**src/rtl/wb_ext_bridge_if.sv**
```systemverilog
// Wishbone slave and ext memory-port signals of the bridge, grouped into one bundle.
// slave = bridge view, master = the side driving Wishbone requests and answering ext requests.
interface wb_ext_bridge_if #(
    parameter int ADDR_W = 32,
    parameter int DATA_W = 32
);
    localparam int SEL_W = DATA_W / 8;

    logic              wbs_cyc_i;
    logic              wbs_stb_i;
    logic              wbs_we_i;
    logic [SEL_W-1:0]  wbs_sel_i;
    logic [ADDR_W-1:0] wbs_adr_i;
    logic [DATA_W-1:0] wbs_dat_i;
    logic              wbs_ack_o;
    logic [DATA_W-1:0] wbs_dat_o;

    logic              ext_valid;
    logic [ADDR_W-1:0] ext_address;
    logic [DATA_W-1:0] ext_write_data;
    logic [SEL_W-1:0]  ext_write_strobe;
    logic              ext_ready;
    logic [DATA_W-1:0] ext_read_data;

    modport slave (
        input  wbs_cyc_i, wbs_stb_i, wbs_we_i, wbs_sel_i, wbs_adr_i, wbs_dat_i,
        output wbs_ack_o, wbs_dat_o,
        output ext_valid, ext_address, ext_write_data, ext_write_strobe,
        input  ext_ready, ext_read_data
    );

    modport master (
        output wbs_cyc_i, wbs_stb_i, wbs_we_i, wbs_sel_i, wbs_adr_i, wbs_dat_i,
        input  wbs_ack_o, wbs_dat_o,
        input  ext_valid, ext_address, ext_write_data, ext_write_strobe,
        output ext_ready, ext_read_data
    );
endinterface

```
**src/rtl/wb_ext_bridge.sv**
```systemverilog
// Wishbone-to-ext bridge, one transaction in flight: window ack 2+waits, CSR/miss ack 1 cycle.
// Backpressure: ext_valid held until ext_ready or watchdog expiry; errors get ERR_DATA and sticky flags.
module wb_ext_bridge #(
    parameter int                 ADDR_W    = 32,
    parameter int                 DATA_W    = 32,
    parameter logic [ADDR_W-1:0]  BASE_ADDR = 32'h3000_0000,
    parameter logic [ADDR_W-1:0]  ADDR_MASK = 32'hFFF0_0000,
    parameter logic [ADDR_W-1:0]  CSR_ADDR  = 32'h2FFF_FF00,
    parameter int                 TIMEOUT   = 255,
    parameter logic [DATA_W-1:0]  ERR_DATA  = 32'hDEAD_BEEF
) (
    input  logic                  wb_clk_i,
    input  logic                  wb_rst_i,
    wb_ext_bridge_if.slave        bus,
    output logic                  err_irq
);
    localparam int SEL_W = DATA_W / 8;
    localparam int CNT_W = (TIMEOUT > 1) ? $clog2(TIMEOUT + 1) : 1;
    localparam logic [CNT_W-1:0] TO_VAL  = CNT_W'(TIMEOUT);
    localparam bit               WDOG_EN = (TIMEOUT != 0);

    typedef enum logic [1:0] {
        IDLE = 2'd0,
        EXT  = 2'd1,
        ACK  = 2'd2
    } state_t;

    state_t            state_q, state_d;
    logic              ext_valid_q, ext_valid_d;
    logic [ADDR_W-1:0] ext_addr_q, ext_addr_d;
    logic [DATA_W-1:0] ext_wdata_q, ext_wdata_d;
    logic [SEL_W-1:0]  ext_strb_q, ext_strb_d;
    logic              is_wr_q, is_wr_d;
    logic              ack_q, ack_d;
    logic [DATA_W-1:0] rdata_q, rdata_d;
    logic [1:0]        flags_q, flags_d;
    logic [7:0]        err_cnt_q, err_cnt_d;
    logic [CNT_W-1:0]  wdog_q, wdog_d;
    logic              err_inc;

    logic              req;
    logic              csr_hit;
    logic              win_hit;
    logic [DATA_W-1:0] csr_rdata;

    assign req     = bus.wbs_cyc_i & bus.wbs_stb_i;
    assign csr_hit = (bus.wbs_adr_i == CSR_ADDR);
    assign win_hit = ((bus.wbs_adr_i & ADDR_MASK) == BASE_ADDR);

    always_comb begin
        csr_rdata       = '0;
        csr_rdata[15:8] = err_cnt_q;
        csr_rdata[1:0]  = flags_q;
    end

    always_comb begin
        state_d     = state_q;
        ext_valid_d = ext_valid_q;
        ext_addr_d  = ext_addr_q;
        ext_wdata_d = ext_wdata_q;
        ext_strb_d  = ext_strb_q;
        is_wr_d     = is_wr_q;
        ack_d       = 1'b0;
        rdata_d     = rdata_q;
        flags_d     = flags_q;
        err_cnt_d   = err_cnt_q;
        wdog_d      = wdog_q;
        err_inc     = 1'b0;

        case (state_q)
            IDLE: begin
                if (req) begin
                    if (csr_hit) begin
                        state_d = ACK;
                        ack_d   = 1'b1;
                        if (bus.wbs_we_i) begin
                            rdata_d = '0;
                            if (bus.wbs_sel_i[0]) begin
                                if (bus.wbs_dat_i[0]) flags_d[0] = 1'b0;
                                if (bus.wbs_dat_i[1]) flags_d[1] = 1'b0;
                                if (bus.wbs_dat_i[2]) err_cnt_d  = '0;
                            end
                        end else begin
                            rdata_d = csr_rdata;
                        end
                    end else if (win_hit) begin
                        state_d     = EXT;
                        ext_valid_d = 1'b1;
                        ext_addr_d  = bus.wbs_adr_i & ~ADDR_MASK;
                        ext_wdata_d = bus.wbs_dat_i;
                        ext_strb_d  = bus.wbs_we_i ? bus.wbs_sel_i : '0;
                        is_wr_d     = bus.wbs_we_i;
                        wdog_d      = '0;
                    end else begin
                        // Miss: no ext activity, write data is dropped.
                        state_d    = ACK;
                        ack_d      = 1'b1;
                        rdata_d    = ERR_DATA;
                        flags_d[0] = 1'b1;
                        err_inc    = 1'b1;
                    end
                end
            end
            EXT: begin
                // ext_ready beats a watchdog expiry landing in the same cycle.
                if (bus.ext_ready) begin
                    state_d     = ACK;
                    ack_d       = 1'b1;
                    ext_valid_d = 1'b0;
                    rdata_d     = is_wr_q ? '0 : bus.ext_read_data;
                end else if (WDOG_EN && (wdog_q == TO_VAL)) begin
                    state_d     = ACK;
                    ack_d       = 1'b1;
                    ext_valid_d = 1'b0;
                    rdata_d     = ERR_DATA;
                    flags_d[1]  = 1'b1;
                    err_inc     = 1'b1;
                end else begin
                    wdog_d = wdog_q + CNT_W'(1);
                end
            end
            ACK: begin
                state_d = IDLE;
            end
            default: begin
                state_d = IDLE;
            end
        endcase

        if (err_inc && (err_cnt_q != 8'hFF)) begin
            err_cnt_d = err_cnt_q + 8'd1;
        end
    end

    always_ff @(posedge wb_clk_i) begin
        if (wb_rst_i) begin
            state_q     <= IDLE;
            ext_valid_q <= 1'b0;
            ext_addr_q  <= '0;
            ext_wdata_q <= '0;
            ext_strb_q  <= '0;
            is_wr_q     <= 1'b0;
            ack_q       <= 1'b0;
            rdata_q     <= '0;
            flags_q     <= '0;
            err_cnt_q   <= '0;
            wdog_q      <= '0;
        end else begin
            state_q     <= state_d;
            ext_valid_q <= ext_valid_d;
            ext_addr_q  <= ext_addr_d;
            ext_wdata_q <= ext_wdata_d;
            ext_strb_q  <= ext_strb_d;
            is_wr_q     <= is_wr_d;
            ack_q       <= ack_d;
            rdata_q     <= rdata_d;
            flags_q     <= flags_d;
            err_cnt_q   <= err_cnt_d;
            wdog_q      <= wdog_d;
        end
    end

    assign bus.wbs_ack_o        = ack_q;
    assign bus.wbs_dat_o        = rdata_q;
    assign bus.ext_valid        = ext_valid_q;
    assign bus.ext_address      = ext_addr_q;
    assign bus.ext_write_data   = ext_wdata_q;
    assign bus.ext_write_strobe = ext_strb_q;
    assign err_irq              = flags_q[0] | flags_q[1];
endmodule

```
**src/flat_wrapper.sv**
```systemverilog
// flat-port wrapper written by rule: the top's interface ports become plain ports
module wb_ext_bridge_flat 
#(
    parameter int                 ADDR_W    = 32,
    parameter int                 DATA_W    = 32,
    parameter logic [ADDR_W-1:0]  BASE_ADDR = 32'h3000_0000,
    parameter logic [ADDR_W-1:0]  ADDR_MASK = 32'hFFF0_0000,
    parameter logic [ADDR_W-1:0]  CSR_ADDR  = 32'h2FFF_FF00,
    parameter int                 TIMEOUT   = 255,
    parameter logic [DATA_W-1:0]  ERR_DATA  = 32'hDEAD_BEEF
)
  (wb_clk_i, wb_rst_i, err_irq, bus_wbs_cyc_i, bus_wbs_stb_i, bus_wbs_we_i, bus_wbs_sel_i, bus_wbs_adr_i, bus_wbs_dat_i, bus_wbs_ack_o, bus_wbs_dat_o, bus_ext_valid, bus_ext_address, bus_ext_write_data, bus_ext_write_strobe, bus_ext_ready, bus_ext_read_data);
  wb_ext_bridge_if #(.ADDR_W(ADDR_W), .DATA_W(DATA_W)) bus_i ();
  input  logic wb_clk_i;
  input  logic wb_rst_i;
  output logic err_irq;
  input wire logic [$bits(bus_i.wbs_cyc_i)-1:0] bus_wbs_cyc_i;
  input wire logic [$bits(bus_i.wbs_stb_i)-1:0] bus_wbs_stb_i;
  input wire logic [$bits(bus_i.wbs_we_i)-1:0] bus_wbs_we_i;
  input wire logic [$bits(bus_i.wbs_sel_i)-1:0] bus_wbs_sel_i;
  input wire logic [$bits(bus_i.wbs_adr_i)-1:0] bus_wbs_adr_i;
  input wire logic [$bits(bus_i.wbs_dat_i)-1:0] bus_wbs_dat_i;
  output wire logic [$bits(bus_i.wbs_ack_o)-1:0] bus_wbs_ack_o;
  output wire logic [$bits(bus_i.wbs_dat_o)-1:0] bus_wbs_dat_o;
  output wire logic [$bits(bus_i.ext_valid)-1:0] bus_ext_valid;
  output wire logic [$bits(bus_i.ext_address)-1:0] bus_ext_address;
  output wire logic [$bits(bus_i.ext_write_data)-1:0] bus_ext_write_data;
  output wire logic [$bits(bus_i.ext_write_strobe)-1:0] bus_ext_write_strobe;
  input wire logic [$bits(bus_i.ext_ready)-1:0] bus_ext_ready;
  input wire logic [$bits(bus_i.ext_read_data)-1:0] bus_ext_read_data;
  assign bus_i.wbs_cyc_i = bus_wbs_cyc_i;
  assign bus_i.wbs_stb_i = bus_wbs_stb_i;
  assign bus_i.wbs_we_i = bus_wbs_we_i;
  assign bus_i.wbs_sel_i = bus_wbs_sel_i;
  assign bus_i.wbs_adr_i = bus_wbs_adr_i;
  assign bus_i.wbs_dat_i = bus_wbs_dat_i;
  assign bus_wbs_ack_o = bus_i.wbs_ack_o;
  assign bus_wbs_dat_o = bus_i.wbs_dat_o;
  assign bus_ext_valid = bus_i.ext_valid;
  assign bus_ext_address = bus_i.ext_address;
  assign bus_ext_write_data = bus_i.ext_write_data;
  assign bus_ext_write_strobe = bus_i.ext_write_strobe;
  assign bus_i.ext_ready = bus_ext_ready;
  assign bus_i.ext_read_data = bus_ext_read_data;
  wb_ext_bridge #(.ADDR_W(ADDR_W), .DATA_W(DATA_W), .BASE_ADDR(BASE_ADDR), .ADDR_MASK(ADDR_MASK), .CSR_ADDR(CSR_ADDR), .TIMEOUT(TIMEOUT), .ERR_DATA(ERR_DATA)) u_core (.wb_clk_i(wb_clk_i), .wb_rst_i(wb_rst_i), .bus(bus_i), .err_irq(err_irq));
endmodule
```
**config.mk**
```make
export PLATFORM = ihp-sg13g2
export DESIGN_NAME = wb_ext_bridge_flat
export DESIGN_NICKNAME = d
export VERILOG_FILES = /design/src/rtl/wb_ext_bridge_if.sv /design/src/rtl/wb_ext_bridge.sv /design/src/flat_wrapper.sv
export SDC_FILE = /design/constraint.sdc
export NUM_CORES = 1
export LEC_CHECK = 0
export BUFFER_PORTS_ARGS = -buffer_cell sg13g2_buf_2
export CAP_MARGIN = 40
export CORE_MARGIN = 17
export CORE_UTILIZATION = 27
export DETAILED_ROUTE_END_ITERATION = 8
export PLACE_DENSITY = 0.45
export SYNTH_ARGS = -nofsm -noshare
export SYNTH_HDL_FRONTEND = slang
export SYNTH_SLANG_ARGS = --single-unit
```
**constraint.sdc**
```tcl
create_clock -name wb_clk_i -period 1.84 [get_ports wb_clk_i]
set_clock_uncertainty 0.1 [all_clocks]
set_input_delay 0.368 -clock wb_clk_i [delete_from_list [all_inputs] [get_ports wb_clk_i]]
set_output_delay 0.368 -clock wb_clk_i [all_outputs]
set_load 0.01 [all_outputs]
```
# Word-level counts from Yosys, hierarchy flattened
# Cells that the tools add are included.
# Widths: inputs -> output; s select.
classes:
  bitwise: 3
  div: 0
  mux: 55
  mul: 0
  n_eq_ne: 21
  order_cmp: 0
  shifts: 0
  addsub: 2
  reduce_logical: 17
ops:
  columns: ["cell", "n"]
  rows:
  - ["$mux 32", 6]
  - ["$mux 8", 12]
  - ["$pmux 32 s2", 1]
  - ["$eq 32x30->1 const B", 1]
  - ["$mux 1", 20]
  - ["$ne 2x2->1 const B", 9]
  - ["$reduce_and 6->1", 3]
  - ["$add 8x1->8 const B", 2]
  - ["$mux 16", 1]
  - ["$mux 2", 8]
  - ["$pmux 8 s2", 1]
  - ["$reduce_bool 2->1", 7]
  - ["$eq 12x10->1 const B", 1]
  - ["$ne 2x1->1 const B", 5]
  - ["$eq 8x8->1 const B", 1]
  - ["$ne 8x8->1 const B", 1]
  - ["$pmux 1 s2", 4]
  - ["$reduce_and 4->1", 2]
  - ["$reduce_and 8->1", 1]
  - ["$ne 3x2->1 const B", 2]
  - ["$reduce_and 5->1", 1]
  - ["$mux 4", 1]
  - ["$pmux 2 s2", 1]
  - ["$eq 2x1->1 const B", 1]
  - ["other kinds (6)", 6]
totals:
  output_inout_bits: 103
  elab_cells: 110
  latch_bits: 0
  in_bits: 106
  rom_bits: 0
  regBits: 111
  n_memories: 0
  mem_bits_rw: 0

# Depth between registers and ports, before layout
# Gate-level depths: netlist of the first run.
depth:
  depth_word: 8
  depth_mapped: 9
  mapped_depth_nobuf: 6

# Least setup slack after synthesis of the first run
# No wires, ideal clock.
synth_timing:
  path_kind: "input to register"
  from: "input bus_wbs_adr_i[0]"
  to: "register u_core.err_cnt_q[5]"
  path_slack_ps: 357
  required_ps: 1617
  arrival_ps: 1261
  cell_stages: 8
  path_cell_list: "or4_1 -> nor4_2 -> nand4_1 -> buf_1 -> o21ai_1 -> a21o_1 -> buf_4 -> o21ai_1"
synth_via:
  elab_chain_len: 7
  elab_cells_between_ends: 13
synth_lines:
  columns: ["element", "line_no", "rtl"]
  rows:
  - ["start: declaration", "flat_wrapper.sv:21", "input wire logic [$bits(bus_i.wbs_adr_i)-1:0] bus_wbs_adr_i;"]
  - ["$eq 32x30->1 (*)", "wb_ext_bridge.sv:47", "assign csr_hit = (bus.wbs_adr_i == CSR_ADDR);"]
  - ["$mux 1", "wb_ext_bridge.sv:73", "if (csr_hit) begin"]
  - ["$mux 1", "wb_ext_bridge.sv:72", "if (req) begin"]
  - ["$pmux 1 s2", "wb_ext_bridge.sv:70", "case (state_q)"]
  - ["$logic_and 1x1->1", "wb_ext_bridge.sv:130", "if (err_inc && (err_cnt_q != 8'hFF)) begin"]
  - ["$reduce_bool 2->1 (no line)", null, null]
  - ["$reduce_and 6->1 (no line)", null, null]
  - ["end signal: assignment", "wb_ext_bridge.sv:158", "err_cnt_q <= err_cnt_d;"]
  - ["end: declaration", "wb_ext_bridge.sv:37", "logic [7:0] err_cnt_q, err_cnt_d;"]
# Mark *: on every way between the ends. The rest lies on a longest branch, timed or not.
# A chain may end at the register's enable or synchronous reset.

# Final worst setup path of the first run
layout_timing:
  from: "register u_core.wdog_q[2]"
  to: "register u_core.err_cnt_q[1]"
layout_via:
  elab_chain_len: 7
  elab_cells_between_ends: 13
layout_lines:
  columns: ["element", "line_no", "rtl"]
  rows:
  - ["start: declaration", "wb_ext_bridge.sv:38", "logic [CNT_W-1:0] wdog_q, wdog_d;"]
  - ["start signal: assignment", "wb_ext_bridge.sv:159", "wdog_q <= wdog_d;"]
  - ["$eq 8x8->1 (*)", "wb_ext_bridge.sv:111", "end else if (WDOG_EN && (wdog_q == TO_VAL)) begin"]
  - ["$mux 1 (*)", "wb_ext_bridge.sv:111", null]
  - ["$mux 1 (*)", "wb_ext_bridge.sv:106", "if (bus.ext_ready) begin"]
  - ["$pmux 1 s2 (*)", "wb_ext_bridge.sv:70", null]
  - ["$logic_and 1x1->1 (*)", "wb_ext_bridge.sv:130", null]
  - ["$reduce_bool 2->1 (no line)", null, null]
  - ["$reduce_and 6->1 (no line)", null, null]
# Marks and branches as above.

==> metrics.json, run 1 <==
{
  "synth_top_cells_by_count": {"value": "sg13g2_nand2_1, sg13g2_dfrbpq_1, sg13g2_a21oi_1"},
  "drt-pass1-iter-count": {"value": 4},
  "place.gp.congestion": {"value": 0.563},
  "dp.cells": {"value": 956},
  "clockRootBuffer": {"value": "sg13g2_buf_8"},
  "metal3_length": {"value": 12800, "unit": "microns"},
  "final_max_slew_violation_count": {"value": 0},
  "metal2Wirelength": {"value": 12200, "unit": "microns"},
  "post_cts_resize_count": {"value": 0},
  "grt-ovfl-total": {"value": 0},
  "detailed_route_wire_length_per_cell": {"value": 25.8, "unit": "microns"},
  "max_freq": {"value": 652, "unit": "MHz"},
  "synth-simple-area-share": {"value": 24.1, "unit": "%"},
  "grt_pass1_wl": {"value": 37700, "unit": "microns"},
  "tritoncts_clock_tree": {"value": "done"},
  "numCtsBuffers": {"value": 17},
  "critical_path.max_stage_delay": {"value": 0.46, "unit": "ns"},
  "antenna_violating_nets_post_route": {"value": 0},
  "netlist_instances": {"value": 634},
  "antenna_found_initial": {"value": 0},
  "number_of_max_fanout_violations_in_the_final_report": {"value": 1},
  "report.final.hold_viol_count": {"value": 0},
  "postCtsSetupRepairBufs": {"value": 0},
  "timing.critical_path.fanout_max": {"value": 6},
  "critical_path_arrival": {"value": 1.60, "unit": "ns"},
  "finalWirelength": {"value": 25200, "unit": "microns"},
  "cts.sinks": {"value": 111},
  "io_buffers": {"value": 196},
  "num_antenna_cells": {"value": 0},
  "cp_cell_sequence": {"value": "and4_1 > and2_2 > nand2_1 > a221oi_1 > o21ai_1 > o21ai_1"},
  "cts_max_level": {"value": 4},
  "combinational_family_with_the_most_area_after_synthesis": {"value": "simple AND/OR/NAND/NOR gates"},
  "setup_slack": {"value": 0.307, "unit": "ns"},
  "die-height": {"value": 227, "unit": "microns"},
  "critPathSlowestCell": {"value": "sg13g2_a221oi_1"},
  "powerDensity": {"value": 418, "unit": "nW/um^2"},
  "worstSetupPathType": {"value": "reg -> reg"},
  "die_footprint": {"value": 51500, "unit": "sq um"},
  "global_route.usage.total": {"value": 6.48, "unit": "%"},
  "netlist.top_cell.by_area": {"value": "sg13g2_dfrbpq_1"},
  "core_area": {"value": 36400, "unit": "sq um"},
  "post-route-drc-count": {"value": 0},
  "start_util": {"value": 27.6, "unit": "%"},
  "synthesis.yosys.warnings": {"value": 1},
  "die_x": {"value": 227, "unit": "microns"},
  "yosysUniqueCellTypes": {"value": 32},
  "maxCapViolations": {"value": 0},
  "dpl.hpwl": {"value": 20500, "unit": "microns"},
  "crit_required": {"value": 1.90, "unit": "ns"},
  "post_cts_hold_buffer_count": {"value": 0},
  "yosys.area_share.xor_xnor": {"value": 0, "unit": "%"},
  "clock_latency": {"value": 0.30, "unit": "ns"},
  "num_vias": {"value": 4932},
  "power.static_leakage": {"value": 1480, "unit": "nW"},
  "finish.cell_count_without_fillers": {"value": 974},
  "final-setup-viol-count": {"value": 0},
  "nNetsFinal": {"value": 1081},
  "worst_path_most_repeated_cell": {"value": "sg13g2_o21ai_1"},
  "vdd_ir_drop_max": {"value": 12200, "unit": "uV"},
  "place_worst_setup_slack": {"value": 0.0614, "unit": "ns"},
  "startpoint_class_of_the_critical_path": {"value": "flop"},
  "via_per_inst": {"value": 5.06},
  "grt_setup_unrepaired": {"value": "false"},
  "area_growth_syn_to_layout": {"value": 33.9, "unit": "%"},
  "slew_headroom": {"value": 79.7, "unit": "%"},
  "grt_max_degree": {"value": 17},
  "synthTopCellsByArea": {"value": "sg13g2_dfrbpq_1, sg13g2_nand2_1, sg13g2_a21oi_1"},
  "cts.clk_slew.worst_paths": {"value": 0.03, "unit": "ns"},
  "synth_top_area_share": {"value": 54.1, "unit": "%"},
  "top_level_ports": {"value": 209},
  "yosysSeqAreaShare": {"value": 54.1, "unit": "%"},
  "clock_path_buffers": {"value": 2},
  "post-synth-top-count-cell": {"value": "sg13g2_nand2_1"},
  "synthesized_cell_area": {"value": 10100, "unit": "sq um"},
  "dominantRegCellSynth": {"value": "sg13g2_dfrbpq_1"},
  "violated_checks": {"value": "max-fanout violations"},
  "via_count_of_the_first_global_routing_pass": {"value": 5495},
  "utilization_after_layout": {"value": 37.0, "unit": "%"},
  "final.setup.tns": {"value": 0, "unit": "ns"},
  "period_needed": {"value": 1.53, "unit": "ns"},
  "drive_gt1_share": {"value": 24.1, "unit": "%"},
  "path_buf_inv": {"value": 0},
  "yosys_register_bits": {"value": 111},
  "crit_path_end_kind": {"value": "flop"},
  "period_utilization": {"value": 83.3, "unit": "%"},
  "metal4_wirelength": {"value": 131, "unit": "microns"},
  "syn_avg_cell_area": {"value": 15.9, "unit": "sq um"},
  "synth-compound-area-share": {"value": 14.3, "unit": "%"},
  "core.rowCount": {"value": 50},
  "detail_route.iter0.violations": {"value": 156},
  "worst_slew_pin_slew": {"value": 0.509, "unit": "ns"},
  "synth.area.mux_share": {"value": 0, "unit": "%"},
  "worstHoldPathType": {"value": "in -> reg"},
  "nWellTaps": {"value": 0},
  "critical-path-top-delay-family": {"value": "compound AO/OA/AOI/OAI gates"},
  "run_status": {"value": "complete, but fails checks"}
}
## metrics by stage
step / total power [mW] / instance area (sq um) / hold slack [ns]
detailed placement: 3.65 / 12700 / 0.187
CTS: 5.69 / 13500 / 0.114
finish: 5.63 / 13500 / 0.135
floorplan: 3.49 / 10900 / 0.175
global placement: 3.65 / 12700 / 0.186
global route: 5.82 / 13500 / 0.113
## path summary, 6_finish.rpt
| path | from | to | slack, ns | depth (start not counted) |
|---|---|---|---|---|
| worst max-delay path | u_core.wdog_q[2] | u_core.err_cnt_q[1] | 0.31 | 6 |
| worst min register to register | u_core.bus.ext_write_data[21] | u_core.bus.ext_write_data[21] | 0.19 | 2 |
| worst min-delay path | bus_wbs_dat_i[10] | u_core.bus.ext_write_data[10] | 0.14 | 3 |
| worst max register to register | u_core.wdog_q[2] | u_core.err_cnt_q[1] | 0.31 | 6 |
## cell usage in the layout (no fill, tap or decap), drive strengths merged
cell type,n
a21o,4
a21oi,72
a221oi,6
a22oi,27
and2,24
and3,3
and4,11
buf,277
dfrbpq,111
inv,38
nand2,127
nand2b,31
nand3,11
nand3b,2
nand4,13
nor2,31
nor2b,3
nor3,8
nor4,7
o21ai,38
or2,6
or4,1
tiehi,111
tielo,12
## cell families (layout without fill, tap and decap cells)
group | Yosys count | after routing
AND/OR/NAND/NOR | 278 | 278
AO/OA/AOI/OAI | 147 | 147
flip-flops | 111 | 111
buffers and inverters | 96 | 315
other | 2 | 123
## state kept, by name, summed over array words and instances, names as in the netlist
signal and cells:
u_core.flags_q 2, u_core.bus.ext_write_data 32, u_core.bus.wbs_dat_o 32, u_core.is_wr_q 1, u_core.bus.ext_valid 1, u_core.wdog_q 8, u_core.bus.ext_write_strobe 4, u_core.bus.ext_address 20
u_core.bus.wbs_ack_o 1, u_core.err_cnt_q 8, u_core.state_q 2
## metal layers
metal | part of all wire (%) | vias up | GRT usage [%]
Metal1 | - | 2760 | -
Metal2 | 49 | 2154 | 13.9
Metal3 | 51 | 18 | 12.1
Metal4 | 0.52 | 0 | 0
Metal5 | 0 | - | 0
## power by group
part | switching (mW) | internal, mW
registers | 0.0137 | 3.31
logic | 0.159 | 0.130
clock network | 0.708 | 1.30
total | 0.880 | 4.75
## worst min-delay path, stage by stage
cell and delay [ns]:
sg13g2_buf_2 0.06, sg13g2_nand2_1 0.03, sg13g2_a21oi_1 0.04
## cell type report
type | count | area [sq um]
Tie cell | 123 | 893
Multi-Input combinational cell | 425 | 3860
Inverter | 37 | 201
Fill cell | 2428 | 22900
Sequential cell | 111 | 5440
Clock inverter | 1 | 5.44
Timing Repair Buffer | 260 | 2320
Clock buffer | 17 | 749
No activity file was read; power rests on OpenSTA's default activity.
==> run 2: changes to the inputs <==
clock period = 1.52 ns   (was 1.84 ns; I/O delays follow)
==> metrics.json, run 2 (synthesis results as in run 1) <==
{
  "num-fill-cells": {"value": 2411},
  "dpl-instance-area": {"value": 13200, "unit": "sq um"},
  "worst_slew_pin_slew": {"value": 0.260, "unit": "ns"},
  "metal3_length": {"value": 13100, "unit": "microns"},
  "fin_total_pwr": {"value": 6.83, "unit": "mW"},
  "start_util": {"value": 27.6, "unit": "%"},
  "antenna_violating_nets_post_route": {"value": 0},
  "drt-pass1-iter-count": {"value": 5},
  "period_needed": {"value": 1.39, "unit": "ns"},
  "crit_required": {"value": 1.60, "unit": "ns"},
  "holdWs": {"value": 0.0663, "unit": "ns"},
  "layout.cells.most_common_list": {"value": "sg13g2_buf_2, sg13g2_nand2_1, sg13g2_dfrbpq_1, sg13g2_tiehi, sg13g2_buf_1"},
  "metal4_wirelength": {"value": 172, "unit": "microns"},
  "core_area": {"value": 36400, "unit": "sq um"},
  "crit_path_end_kind": {"value": "flop"},
  "grt_pass1_wl": {"value": 38300, "unit": "microns"},
  "critical-path-top-delay-family": {"value": "simple AND/OR/NAND/NOR gates"},
  "tritoncts_clock_tree": {"value": "done"},
  "metal2Wirelength": {"value": 12300, "unit": "microns"},
  "utilization_after_layout": {"value": 38.6, "unit": "%"},
  "cts_max_level": {"value": 4},
  "worstHoldPathType": {"value": "in -> reg"},
  "run_status": {"value": "complete, but fails checks"},
  "post_cts_hold_buffer_count": {"value": 0},
  "post-route-drc-count": {"value": 0},
  "timing.critical_path.fanout_max": {"value": 6},
  "drive_gt1_share": {"value": 25.7, "unit": "%"},
  "nWellTaps": {"value": 0},
  "metal3_usage": {"value": 12.3, "unit": "%"},
  "dpl.hpwl": {"value": 20800, "unit": "microns"},
  "die_x": {"value": 227, "unit": "microns"},
  "final_max_slew_violation_count": {"value": 0},
  "num_antenna_cells": {"value": 0},
  "die_footprint": {"value": 51500, "unit": "sq um"},
  "path_buf_inv": {"value": 2},
  "grt.metal4_usage": {"value": 0, "unit": "%"},
  "nNetsFinal": {"value": 1138},
  "global_route.usage.total": {"value": 6.57, "unit": "%"},
  "powerDensity": {"value": 487, "unit": "nW/um^2"},
  "grt-ovfl-total": {"value": 0},
  "cp_cell_sequence": {"value": "buf_2 > or4_1 > nor4_2 > nand4_1 > buf_2 > o21ai_1 > a21o_1 > o21ai_1"},
  "core.rowCount": {"value": 50},
  "top_level_ports": {"value": 209},
  "startpoint_class_of_the_critical_path": {"value": "input port"},
  "place.gp.congestion": {"value": 0.557},
  "max_freq": {"value": 718, "unit": "MHz"},
  "critPathSlowestCell": {"value": "sg13g2_or4_1"},
  "seqCellArea": {"value": 5440, "unit": "sq um"},
  "violated_checks": {"value": "max-fanout violations"},
  "num_vias": {"value": 5156},
  "detail_route.iter0.violations": {"value": 141},
  "critical_path.max_stage_delay": {"value": 0.23, "unit": "ns"},
  "grt.metal2_usage": {"value": 14.0, "unit": "%"},
  "numCtsBuffers": {"value": 17},
  "via_count_of_the_first_global_routing_pass": {"value": 5720},
  "mostFrequentLayoutCell": {"value": "sg13g2_buf_2"},
  "multi_input_area": {"value": 3860, "unit": "sq um"},
  "finalWirelength": {"value": 25500, "unit": "microns"},
  "cts.clk_slew.worst_paths": {"value": 0.03, "unit": "ns"},
  "detailed_route_wire_length_per_cell": {"value": 24.8, "unit": "microns"},
  "final-setup-viol-count": {"value": 0},
  "cts.sinks": {"value": 111},
  "io_buffers": {"value": 196},
  "grt_most_used_layer": {"value": "Metal2"},
  "via_per_inst": {"value": 5.00},
  "design_area": {"value": 14000, "unit": "sq um"},
  "critical_path_arrival": {"value": 1.47, "unit": "ns"},
  "period_utilization": {"value": 91.6, "unit": "%"},
  "clockRootBuffer": {"value": "sg13g2_buf_8"},
  "area_growth_syn_to_layout": {"value": 39.7, "unit": "%"},
  "vdd_ir_drop_max": {"value": 15800, "unit": "uV"},
  "regToRegSetupSlack": {"value": 0.13, "unit": "ns"},
  "slew_headroom": {"value": 89.6, "unit": "%"},
  "report.final.hold_viol_count": {"value": 0},
  "worstSetupPathType": {"value": "in -> reg"},
  "clock_path_buffers": {"value": 2},
  "grt_max_degree": {"value": 17},
  "die-height": {"value": 227, "unit": "microns"},
  "antenna_found_initial": {"value": 0},
  "final.setup.tns": {"value": 0, "unit": "ns"},
  "power.static_leakage": {"value": 1450, "unit": "nW"},
  "clock_latency": {"value": 0.30, "unit": "ns"},
  "maxCapViolations": {"value": 0},
  "number_of_max_fanout_violations_in_the_final_report": {"value": 1}
}
[run 2: metal layers]
layer	part of all wire [%]	up-vias
Metal1	-	2882
Metal2	48	2231
Metal4	0.67	6
Metal3	51	37
Metal5	0.043	-
[run 2: worst reg2reg max path: cells and delay by family, from the launching register on]
family,cells,stage delay (ns)
buffers and inverters,6,0.39
AND/OR/NAND/NOR,2,0.33
flip-flops,1,0.20
AO/OA/AOI/OAI,2,0.21
[run 2: per-stage QoR]
step | setup slack, ns | std cells
global route | -0.00793 | 1031
detailed placement | -0.173 | 1004
CTS | 0.112 | 1022
global placement | -0.151 | 1004
floorplan | 0.101 | 755
finish | 0.127 | 1031
[run 2: worst paths after layout]
check | start | to | cells after the start
worst max-delay path | bus_wbs_adr_i[0] | u_core.err_cnt_q[5] | 8
worst min-delay path | bus_wbs_dat_i[27] | u_core.bus.ext_write_data[27] | 3
worst max register to register | u_core.wdog_q[3] | u_core.wdog_q[6] | 10
worst min register to register | u_core.bus.wbs_dat_o[8] | u_core.bus.wbs_dat_o[8] | 2
[run 2: layout make-up]
class	count	area share, %
Sequential cell	111	38.7
Multi-Input combinational cell	425	27.5
Timing Repair Buffer	317	20.6
Tie cell	123	6.36
Clock buffer	17	5.34
Inverter	37	1.43
Clock inverter	1	0.0388
[run 2: where the power goes]
group | internal, mW | switching [mW]
Sequential | 4.01 | 0.0165
Combinational | 0.174 | 0.197
Clock | 1.58 | 0.858
Total | 5.76 | 1.07
[run 2: repair_timing]
action                                  in CTS  in global routing
endpoints found under the setup margin       0                 21
resized for setup                            0                  2
endpoints found under the hold margin        0                  0
setup buffers                                0                  9
==> run 3: changes to the inputs <==
CORE_UTILIZATION = 50   (was 27)
PLACE_DENSITY = 0.77   (was 0.45)
==> metrics.json, run 3 (synthesis results as in run 1) <==
{
  "clockRootBuffer": {"value": "sg13g2_buf_8"},
  "dpl-instance-area": {"value": 13000, "unit": "sq um"},
  "grt_max_degree": {"value": 17},
  "grt-ovfl-total": {"value": 0},
  "critical_path_arrival": {"value": 1.50, "unit": "ns"},
  "worst_slew_pin_slew": {"value": 0.342, "unit": "ns"},
  "post-route-drc-count": {"value": 0},
  "numCtsBuffers": {"value": 17},
  "final_max_slew_violation_count": {"value": 0},
  "core_area": {"value": 19700, "unit": "sq um"},
  "detail_route.iter0.violations": {"value": 296},
  "die_x": {"value": 176, "unit": "microns"},
  "dpl.hpwl": {"value": 19800, "unit": "microns"},
  "metal2Wirelength": {"value": 12400, "unit": "microns"},
  "via_per_inst": {"value": 5.28},
  "core.rowCount": {"value": 37},
  "worst_path_most_repeated_cell": {"value": "sg13g2_nand2_1"},
  "number_of_max_fanout_violations_in_the_final_report": {"value": 1},
  "switchingPower": {"value": 1.02, "unit": "mW"},
  "clock_power_share": {"value": 35.2, "unit": "%"},
  "design_area": {"value": 13800, "unit": "sq um"},
  "die-height": {"value": 176, "unit": "microns"},
  "utilization_after_layout": {"value": 69.8, "unit": "%"},
  "grt_setup_unrepaired": {"value": "false"},
  "detailed_route_wire_length_per_cell": {"value": 23.7, "unit": "microns"},
  "place_worst_setup_slack": {"value": -0.251, "unit": "ns"},
  "path_buf_inv": {"value": 1},
  "fin_total_pwr": {"value": 6.78, "unit": "mW"},
  "reg2reg_to": {"value": "u_core.err_cnt_q[6]"},
  "power.static_leakage": {"value": 458, "unit": "nW"},
  "timing.hold.worst.start": {"value": "wb_rst_i"},
  "period_needed": {"value": 1.45, "unit": "ns"},
  "cts_max_level": {"value": 4},
  "nNetsFinal": {"value": 1111},
  "final.setup.tns": {"value": 0, "unit": "ns"},
  "finalWirelength": {"value": 23800, "unit": "microns"},
  "tritoncts_clock_tree": {"value": "done"},
  "timing.critical_path.fanout_max": {"value": 6},
  "vdd_ir_drop_max": {"value": 14600, "unit": "uV"},
  "internal_power": {"value": 5.75, "unit": "mW"},
  "crit_required": {"value": 1.57, "unit": "ns"},
  "whs_path_depth": {"value": 2},
  "drt-pass1-iter-count": {"value": 4},
  "worstHoldPathType": {"value": "in -> reg"},
  "cts.sinks": {"value": 111},
  "io_buffers": {"value": 196},
  "cp_cell_sequence": {"value": "and4_1 > and2_2 > nand2_1 > a22oi_1 > buf_1 > nand2_1 > a221oi_1"},
  "global_route.usage.total": {"value": 10.3, "unit": "%"},
  "hold_path_end": {"value": "u_core.err_cnt_q[7]"},
  "powerDensity": {"value": 492, "unit": "nW/um^2"},
  "num_vias": {"value": 5302},
  "r2r_path_start": {"value": "u_core.wdog_q[2]"},
  "run_status": {"value": "complete, but fails checks"},
  "dp.cells": {"value": 980},
  "seq_power_share": {"value": 59.5, "unit": "%"},
  "layout.cells.most_common_list": {"value": "sg13g2_buf_2, sg13g2_nand2_1, sg13g2_dfrbpq_1, sg13g2_tiehi, sg13g2_a21oi_1"},
  "crit_path_end_kind": {"value": "flop"},
  "grt_pass1_wl": {"value": 36900, "unit": "microns"},
  "metal4_wirelength": {"value": 545, "unit": "microns"},
  "final-setup-viol-count": {"value": 0},
  "holdWs": {"value": 0.0739, "unit": "ns"},
  "num_antenna_cells": {"value": 0},
  "place.gp.congestion": {"value": 0.591},
  "antenna_violating_nets_post_route": {"value": 0},
  "timing.reg2reg.worst_path_depth": {"value": 7},
  "die_footprint": {"value": 30900, "unit": "sq um"},
  "share_of_total_power_consumed_by_net_switching": {"value": 15.1, "unit": "%"},
  "drive_gt1_share": {"value": 25.1, "unit": "%"},
  "mostFrequentLayoutCell": {"value": "sg13g2_buf_2"},
  "violated_checks": {"value": "max-fanout violations"},
  "report.final.hold_viol_count": {"value": 0},
  "critical_path.max_stage_delay": {"value": 0.23, "unit": "ns"},
  "clock_path_buffers": {"value": 2},
  "slew_headroom": {"value": 86.4, "unit": "%"},
  "period_utilization": {"value": 95.6, "unit": "%"},
  "nWellTaps": {"value": 0},
  "cts.clk_slew.worst_paths": {"value": 0.03, "unit": "ns"},
  "start_util": {"value": 50.9, "unit": "%"},
  "regToRegSetupSlack": {"value": 0.07, "unit": "ns"},
  "finish.cell_count_without_fillers": {"value": 1004},
  "critPathSlowestCell": {"value": "sg13g2_dfrbpq_1"},
  "via_count_of_the_first_global_routing_pass": {"value": 5583},
  "metal3_length": {"value": 10800, "unit": "microns"},
  "max_freq": {"value": 688, "unit": "MHz"},
  "antenna_found_initial": {"value": 0},
  "setup_slack": {"value": 0.0666, "unit": "ns"},
  "clock_latency": {"value": 0.30, "unit": "ns"},
  "top_level_ports": {"value": 209},
  "startpoint_class_of_the_critical_path": {"value": "flop"},
  "num-fill-cells": {"value": 955},
  "proportion_of_power_drawn_by_combinational_gates": {"value": 5.3, "unit": "%"},
  "area_growth_syn_to_layout": {"value": 37.0, "unit": "%"},
  "worstSetupPathType": {"value": "reg -> reg"},
  "critical-path-top-delay-family": {"value": "simple AND/OR/NAND/NOR gates"},
  "maxCapViolations": {"value": 0}
}
==> run 3: worst max-delay path by stage <==
stage / start / end / slack [ns] / depth (start not counted)
6_report: u_core.wdog_q[2] / u_core.err_cnt_q[6] / 0.07 / 7
3_3_place_gp: bus_wbs_adr_i[27] / u_core.wdog_q[4] / -0.09 / 9
4_1_cts: u_core.wdog_q[2] / u_core.err_cnt_q[0] / 0.0008 / 6
3_5_place_dp: bus_wbs_adr_i[27] / u_core.bus.ext_write_data[18] / -0.25 / 10
5_1_grt: bus_wbs_adr_i[27] / u_core.bus.ext_write_data[24] / 0.002 / 10
2_1_floorplan: bus_wbs_adr_i[0] / u_core.err_cnt_q[5] / 0.10 / 8
==> run 3: timing repair <==
item                                    4_1_cts  5_1_grt
hold buffers                                  0        0
endpoints found under the setup margin        0       25
setup buffers                                 0        6
resized for setup                             0        1
==> run 3: power groups by stage <==
stage / registers, mW / clock network (mW) / logic (mW)
final: 4.03 / 2.39 / 0.361
after global routing: 4.03 / 2.52 / 0.398
after CTS: 4.03 / 2.42 / 0.347
after detailed placement: 4.06 / 0 / 0.345
after global placement: 4.06 / 0 / 0.336
after floorplan: 4.07 / 0 / 0.159
==> run 3: final cells by class <==
cell class / instances / area, sq um / area share [%]
tie: 123 / 893 / 6.48
multi-input combinational: 425 / 3860 / 28.0
clock buffer: 17 / 749 / 5.44
clock inverter: 1 / 5.44 / 0.0395
inverter: 37 / 201 / 1.46
sequential: 111 / 5440 / 39.5
timing repair buffer: 290 / 2630 / 19.1
==> run 3: layer usage <==
layer	up-vias	GRT usage (%)	part of all wire, %
Metal1	2821	-	-
Metal2	2372	25.5	52
Metal3	109	16.8	46
Metal4	0	0	2.3
Metal5	-	0	0
